==> src/rtl/uart_rx_mv.sv <==
// UART receiver: 2-FF synchroniser, 3-sample majority vote, false-start and framing checks.
// Define UART_RX_PARITY_EN to add an even-parity bit between data and stop.
module uart_rx_mv #(
    parameter int DBIT = 8,
    parameter int OVS  = 16
) (
    input  logic            clk,
    input  logic            rst_n,
    input  logic            s_tick,
    input  logic            rx,
    output logic            rx_done_tick,
    output logic [DBIT-1:0] dout,
    output logic            frame_err,
    output logic            parity_err
);

    localparam int SW = $clog2(OVS);
    localparam int NW = (DBIT > 1) ? $clog2(DBIT) : 1;
    localparam logic [SW-1:0] S_LO   = SW'(OVS/2 - 2);
    localparam logic [SW-1:0] S_MID1 = SW'(OVS/2 - 1);
    localparam logic [SW-1:0] S_MID  = SW'(OVS/2);
    localparam logic [SW-1:0] S_LAST = SW'(OVS - 1);
    localparam logic [NW-1:0] N_LAST = NW'(DBIT - 1);

    typedef enum logic [2:0] {
        IDLE   = 3'd0,
        START  = 3'd1,
        DATA   = 3'd2,
        PARITY = 3'd3,
        STOP   = 3'd4,
        BRK    = 3'd5
    } state_t;

    state_t          state_q, state_d;
    logic            rx_meta, rxs;
    logic [SW-1:0]   s_q, s_d;
    logic [NW-1:0]   n_q, n_d;
    logic [DBIT-1:0] sh_q, sh_d;
    logic [1:0]      samp_q, samp_d;
    logic [DBIT-1:0] dout_q, dout_d;
    logic            ferr_q, ferr_d;
    logic            done_q, done_d;
    logic            vote;
    logic            mid_tick;
    logic            last_tick;
`ifdef UART_RX_PARITY_EN
    logic            par_q, par_d;
    logic            perr_q, perr_d;
`endif

    // Two earlier samples are held; the third is the live rxs at the mid tick.
    assign vote = (samp_q[0] & samp_q[1]) |
                  (samp_q[0] & rxs) |
                  (samp_q[1] & rxs);

    assign mid_tick  = s_tick && (s_q == S_MID);
    assign last_tick = s_tick && (s_q == S_LAST);

    always_ff @(posedge clk or negedge rst_n) begin
        if (!rst_n) begin
            rx_meta <= 1'b1;
            rxs     <= 1'b1;
        end else begin
            rx_meta <= rx;
            rxs     <= rx_meta;
        end
    end

    always_ff @(posedge clk or negedge rst_n) begin
        if (!rst_n) begin
            state_q <= IDLE;
            s_q     <= '0;
            n_q     <= '0;
            sh_q    <= '0;
            samp_q  <= '0;
            dout_q  <= '0;
            ferr_q  <= 1'b0;
            done_q  <= 1'b0;
`ifdef UART_RX_PARITY_EN
            par_q   <= 1'b0;
            perr_q  <= 1'b0;
`endif
        end else begin
            state_q <= state_d;
            s_q     <= s_d;
            n_q     <= n_d;
            sh_q    <= sh_d;
            samp_q  <= samp_d;
            dout_q  <= dout_d;
            ferr_q  <= ferr_d;
            done_q  <= done_d;
`ifdef UART_RX_PARITY_EN
            par_q   <= par_d;
            perr_q  <= perr_d;
`endif
        end
    end

    always_comb begin
        state_d = state_q;
        s_d     = s_q;
        n_d     = n_q;
        sh_d    = sh_q;
        samp_d  = samp_q;
        dout_d  = dout_q;
        ferr_d  = ferr_q;
        done_d  = 1'b0;
`ifdef UART_RX_PARITY_EN
        par_d   = par_q;
        perr_d  = perr_q;
`endif

        if (s_tick && (s_q == S_LO)) begin
            samp_d[0] = rxs;
        end
        if (s_tick && (s_q == S_MID1)) begin
            samp_d[1] = rxs;
        end

        unique case (state_q)
            IDLE: begin
                if (!rxs) begin
                    state_d = START;
                    s_d     = '0;
                end
            end
            START: begin
                if (mid_tick && vote) begin
                    state_d = IDLE;
                    s_d     = '0;
                end else if (last_tick) begin
                    state_d = DATA;
                    s_d     = '0;
                    n_d     = '0;
                end else if (s_tick) begin
                    s_d = s_q + SW'(1);
                end
            end
            DATA: begin
                if (mid_tick) begin
                    sh_d = {vote, sh_q[DBIT-1:1]};
                end
                if (last_tick) begin
                    s_d = '0;
                    if (n_q == N_LAST) begin
`ifdef UART_RX_PARITY_EN
                        state_d = PARITY;
`else
                        state_d = STOP;
`endif
                    end else begin
                        n_d = n_q + NW'(1);
                    end
                end else if (s_tick) begin
                    s_d = s_q + SW'(1);
                end
            end
`ifdef UART_RX_PARITY_EN
            PARITY: begin
                if (mid_tick) begin
                    par_d = vote;
                end
                if (last_tick) begin
                    state_d = STOP;
                    s_d     = '0;
                end else if (s_tick) begin
                    s_d = s_q + SW'(1);
                end
            end
`endif
            STOP: begin
                // Decide at mid stop bit so a following start edge is not missed.
                if (mid_tick) begin
                    dout_d  = sh_q;
                    ferr_d  = ~vote;
                    done_d  = 1'b1;
                    s_d     = '0;
                    state_d = vote ? IDLE : BRK;
`ifdef UART_RX_PARITY_EN
                    perr_d  = (par_q != ^sh_q);
`endif
                end else if (s_tick) begin
                    s_d = s_q + SW'(1);
                end
            end
            BRK: begin
                if (rxs) begin
                    state_d = IDLE;
                end
            end
            default: begin
                state_d = IDLE;
                s_d     = '0;
            end
        endcase
    end

    assign rx_done_tick = done_q;
    assign dout         = dout_q;
    assign frame_err    = ferr_q;
`ifdef UART_RX_PARITY_EN
    assign parity_err   = perr_q;
`else
    assign parity_err   = 1'b0;
`endif

endmodule
==> config.mk <==
export PLATFORM = ihp-sg13g2
export DESIGN_NAME = uart_rx_mv
export DESIGN_NICKNAME = d
export VERILOG_FILES = /design/src/rtl/uart_rx_mv.sv
export SDC_FILE = /design/constraint.sdc
export NUM_CORES = 1
export LEC_CHECK = 0
export ABC_CLOCK_PERIOD_IN_PS = 1600
export BUFFER_PORTS_ARGS = -buffer_cell sg13g2_buf_4
export CORE_AREA = 18 18 86 106
export DETAILED_ROUTE_END_ITERATION = 8
export DIE_AREA = 0 0 104 124
export PLACE_DENSITY = 0.8
export SLEW_MARGIN = 20
export SYNTH_ARGS = -nofsm -noshare
export SYNTH_HDL_FRONTEND = slang
export SYNTH_SLANG_ARGS = --single-unit
export TNS_END_PERCENT = 100
==> constraint.sdc <==
create_clock -name clk -period 1.6 [get_ports clk]
set_input_delay 0.32 -clock clk [delete_from_list [all_inputs] [get_ports clk]]
set_output_delay 0.32 -clock clk [all_outputs]
set_load 0.03 [all_outputs]
Yosys cells after proc, flatten, opt, wreduce, memory -nomap -nowiden
Cells that the tools add are included.
{ "op_classes": {"n_addsub": 2, "eq_ne": 18, "muxes": 22, "bitwise_logic": 7, "reduce_logical": 12} }
{ "ops": {"columns": ["op", "n"], "rows": [
  ["$mux W3", 12],
  ["$mux W4", 5],
  ["$pmux W4 S5", 1],
  ["$ne A2 B2 Y1 const B", 8],
  ["$pmux W3 S5", 1],
  ["$eq A3 B3 Y1 const B", 3],
  ["$eq A4 B3 Y1 const B", 2],
  ["$eq A4 B4 Y1 const B", 2],
  ["$pmux W3 S2", 1],
  ["$reduce_and A2 Y1", 3],
  ["$reduce_and A6 Y1", 1],
  ["$logic_and A1 B1 Y1", 5],
  ["$reduce_and A5 Y1", 1],
  ["$add A4 B1 Y4 const B", 1],
  ["$add A3 B1 Y3 const B", 1],
  ["$and A1 B1 Y1", 3],
  ["$eq A3 B1 Y1 const B", 1],
  ["$eq A3 B2 Y1 const B", 1],
  ["$logic_not A3 Y1", 1],
  ["$ne A3 B3 Y1 const B", 1],
  ["$mux W1", 2],
  ["$not A1 Y1", 2],
  ["$or A1 B1 Y1", 2],
  ["$reduce_bool A2 Y1", 1]
]} }
{ "word_totals": {"regBits": 32, "out_inout_bits": 11, "word_cells": 72} }

Depth between registers and ports, before layout
{ "depth": {"depth_word": 6, "depth_mapped": 7, "ltp_nobuf": 5} }

Worst setup path before layout
OpenSTA, ideal clock, no wires.
{ "synth_path": {"path_type": "input-to-reg", "startpoint": "in s_tick", "endpoint": "reg dout_q[1] (netlist: dout[1])", "setup_ps": 119, "arrival_ps": 926, "required_ps": 1481, "path_slack_ps": 554, "stages": 5, "path_buffers": 1, "cell_sequence": "nand2b_2 > nor3_2 > nand3_1 > buf_4 > mux2_1"} }
{ "synth_between": {"elab_chain_cells": 2} }
{ "synth_lines": {"columns": ["element", "line", "source"], "rows": [
  ["from (decl)", "9", "input logic s_tick,"],
  ["$logic_and A1 B1 Y1", "56", "assign mid_tick = s_tick && (s_q == S_MID);"],
  ["$reduce_and A2 Y1 (no source line)", null, null],
  ["to (signal assigned)", "89", "dout_q <= dout_d;"],
  ["to (decl)", "40", "logic [DBIT-1:0] dout_q, dout_d;"]
]} }
No other way between the ends.
A chain may end at the register's enable or synchronous reset.

Final worst setup path
{ "layout_path": {"startpoint": "reg s_q[1]", "endpoint": "reg n_q[1]"} }
{ "layout_between": {"elab_chain_cells": 5, "elab_cells_between_ends": 9} }
{ "layout_lines": {"columns": ["element", "line", "source"], "rows": [
  ["from (decl)", "36", "logic [SW-1:0] s_q, s_d;"],
  ["from (signal assigned)", "72", "s_q <= '0;"],
  ["from (signal assigned)", "85", "s_q <= s_d;"],
  ["$eq A4 B4 Y1", "56", null],
  ["$logic_and A1 B1 Y1", "56", null],
  ["$logic_and A1 B1 Y1", "128", "if (mid_tick && vote) begin"],
  ["$ne A2 B2 Y1 (no source line)", null, null],
  ["$reduce_and A5 Y1 (no source line) (*)", null, null],
  ["to (signal assigned)", "86", "n_q <= n_d;"],
  ["to (decl)", "37", "logic [NW-1:0] n_q, n_d;"]
]} }
Every way passes the cells marked *; elsewhere a longest branch is shown, timed or not.

==> summary.md <==
| Metric | Value |
|---|---|
| Pin count of the biggest net entering global routing | `9` |
| Clock power share | `20.2%` |
| Metal2 WL | `2530 um` |
| Metal3 GRT Util | `6.89%` |
| Worst-Margin Slew | `0.238 ns` |
| Area Growth Syn to Fin | `12.7%` |
| Fin cells | `179` |
| Multi-input logic area | `1130 um^2` |
| Fmax | `859 MHz` |
| Fillers | `334` |
| CTS tree | `built` |
| Die Wd | `104 um` |
| Worst reg2reg setup slack | `0.44 ns` |
| Antenna violations before repair | `0` |
| Post-route cell area | `3140 um^2` |
| WS Path Type | `flip-flop to flip-flop` |
| Post-CTS resize count | `0` |
| Pwr dens | `599 nW/um^2` |
| Dpl cells | `170` |
| Sw Ratio | `19.6%` |
| Slew Limit Headroom | `90.5%` |
| Crit path cell chain | `and4_1, and2_1, nand3b_1, a21oi_1, a21o_1` |
| DR WL Metal4 | `231 um` |
| Post-synth top cells | `dfrbpq_1 (32), nand2_1 (17), mux2_1 (16)` |
| Crit path max fanout | `8` |
| N_diodes | `0` |
| Core region area | `5880 um^2` |
| Metal4 usage | `0%` |
| R2R Path Start | `s_q[1]` |
| Share of cells above drive strength 1 | `14.5%` |
| H-tree lvl count | `3` |
| Number of global-route vias before repair | `1168` |
| Final worst-path cycle share | `72.8%` |
| Status | `finished clean` |
| Clock-pin slew on the worst setup and hold paths | `0.04 ns` |
| GRT overflow | `0` |
| Crit path max-delay family | `simple AND/OR/NAND/NOR gates` |
| # Post-CTS Setup Buffers | `0` |
| Tmin final | `1.16 ns` |
| Cell area after synthesis | `2790 um^2` |
| DR pass1 iterations | `4` |
| First-pass GRT wire length | `7420 um` |
| Internal Power | `1.51 mW` |
| Clk Latency, worst-skew pair | `0.21 ns` |
| Most area-consuming cells after synthesis | `dfrbpq_1 (56%), mux2_1 (10%), o21ai_1 (4.6%), nand2_1 (4.4%), a21o_1 (2.7%)` |
| Global routing's busiest layer | `Metal2` |
| Reg area | `1570 um^2` |
| Worst VDD drop | `4860 uV` |
| Hold slack final | `0.195 ns` |
| Initial Util | `47.4%` |
| Worst path bufs/invs | `0` |
| Prevailing post-synth register cell | `dfrbpq_1` |
| Die area | `12900 um^2` |
| Metal3 WL post-DR | `1690 um` |
| Hold crit path type | `flip-flop to flip-flop` |
| Final setup vio count | `0` |
| Share of the synthesized area in the top cell type | `56.2%` |
| Netlist cell types | `27` |
| Sequential cell fraction of total power | `66.9%` |
| Register area share after synthesis | `56.2%` |
| Worst Hold Launch | `rx_meta` |
| CP arrival | `1.26 ns` |
| Site row count | `23` |
| Detailed Route WL | `4460 um` |
| Final nets | `185` |
| Number of vias per cell | `6.61` |
| Pins over their slew limit | `0` |
| Gpl congestion | `0.455` |
| Worst path slowest cell | `dfrbpq_1` |
| Via count | `1183` |
| Clk sink count | `32` |
| Synth Instances | `151` |
| Syn_nets | `155` |
| Crit end category | `flip-flop` |
| I/O pins | `15` |
| Count leader, synth | `dfrbpq_1` |
| Die Y | `124 um` |
| Yosys reg bits | `32` |
| Final Core Density | `53.4%` |
| Pleak | `187 nW` |
| Routed Antenna Nets | `0` |
| Hpwl dp | `3550 um` |
| CP Data Required Time | `1.69 ns` |
| DR DRC count | `0` |
| Maximum capacitance violations | `0` |
| Global-route usage over all layers | `5.36%` |
| Syn. warnings | `1` |
| Total negative slack | `0 ns` |
| Syn_area_per_cell | `18.5 um^2` |
| Worst setup startpoint | `s_q[1]` |
| CTS Hold Bufs | `0` |
| Final hold viol count | `0` |
| CP Launch Type | `flip-flop` |
| Max stage delay on crit path | `0.27 ns` |
| Clock Tree Buf Depth | `2` |
| Largest area contributor in the netlist | `dfrbpq_1` |
| I/O Buffers | `13` |
| Comb pwr share | `12.9%` |
| Post-DP Area | `3010 um^2` |
| Metal2 usage | `15.7%` |
| Initial detailed-routing violation count | `149` |
| TAP cells | `0` |
| Clk root buf | `buf_4` |
| CTS Buf Count | `9` |
| Max-fanout violation count | `0` |
| DR WL/cell | `24.9 um` |
| Worst clock skew | `0.00535 ns` |
| Net Sw Power | `370 uW` |
| RSZ-0062 raised after global routing | `no` |
[flip-flops by register name (all words and copies together) (netlist names)]
name,cells
dout,8
frame_err,1
n_q,3
rx_done_tick,1
rx_meta,1
rxs,1
s_q,4
samp_q,2
sh_q,8
state_q,3
[kinds of logic after synthesis]
kind of cell,Yosys count,synth area share (%)
compound gates,28,9.95
xor+xnor,3,1.56
buf+inv,12,3.06
mux,16,10.4
simple gates,59,18.5
flops,32,56.2
other cells,1,0.260
[final cells by class]
type	count	area share (%)
Sequential cell	32	49.9
Multi-Input combinational cell	106	35.9
Timing Repair Buffer	24	8.60
Clock buffer	9	4.16
Inverter	7	1.21
Tie cell	1	0.231
[stage by stage]
step | power (mW) | setup slack (ns)
final | 1.88 | 0.435
after global routing | 1.97 | 0.352
after CTS | 1.89 | 0.452
after detailed placement | 1.51 | 0.359
after global placement | 1.49 | 0.421
after floorplan | 1.44 | 0.554
[metal layers]
metal   vias to the layer above  share of wire, %
Metal5                        -                 0
Metal4                        0               5.2
Metal3                       51                38
Metal2                      532                57
Metal1                      600                 -
[placed cells by master (no fill, tap or decap), drive strengths merged]
master   n
a21o     6
a21oi    7
a22oi    1
and2     4
and4     1
buf     33
dfrbpq  32
inv      7
mux2    16
nand2   18
nand2b   7
nand3    8
nand3b   1
nand4    2
nor2     9
nor2b    3
nor3     5
nor4     1
o21ai   14
tielo    1
xnor2    1
xor2     2
[worst reg2reg max path: cells and delay by family (launching register included)]
family | cells | stage delay [ns]
simple gates | 3 | 0.57
compound gates | 2 | 0.21
flops | 1 | 0.27
[power groups by stage]
stage	clock (mW)	combinational [mW]	sequential, mW
6_report	0.380	0.243	1.26
5_1_grt	0.427	0.272	1.27
4_1_cts	0.392	0.243	1.26
3_5_place_dp	0	0.242	1.27
3_3_place_gp	0	0.229	1.26
2_1_floorplan	0	0.188	1.25
[worst paths after layout]
kind                         endpoint  cells after the start
max reg2reg                    n_q[1]                      5
min reg2reg                       rxs                      0
max                            n_q[1]                      5
min in group asynchronous  state_q[0]                      1
max in group asynchronous     sh_q[7]                      3
min                               rxs                      0
Power figures use the tool's default switching activity.
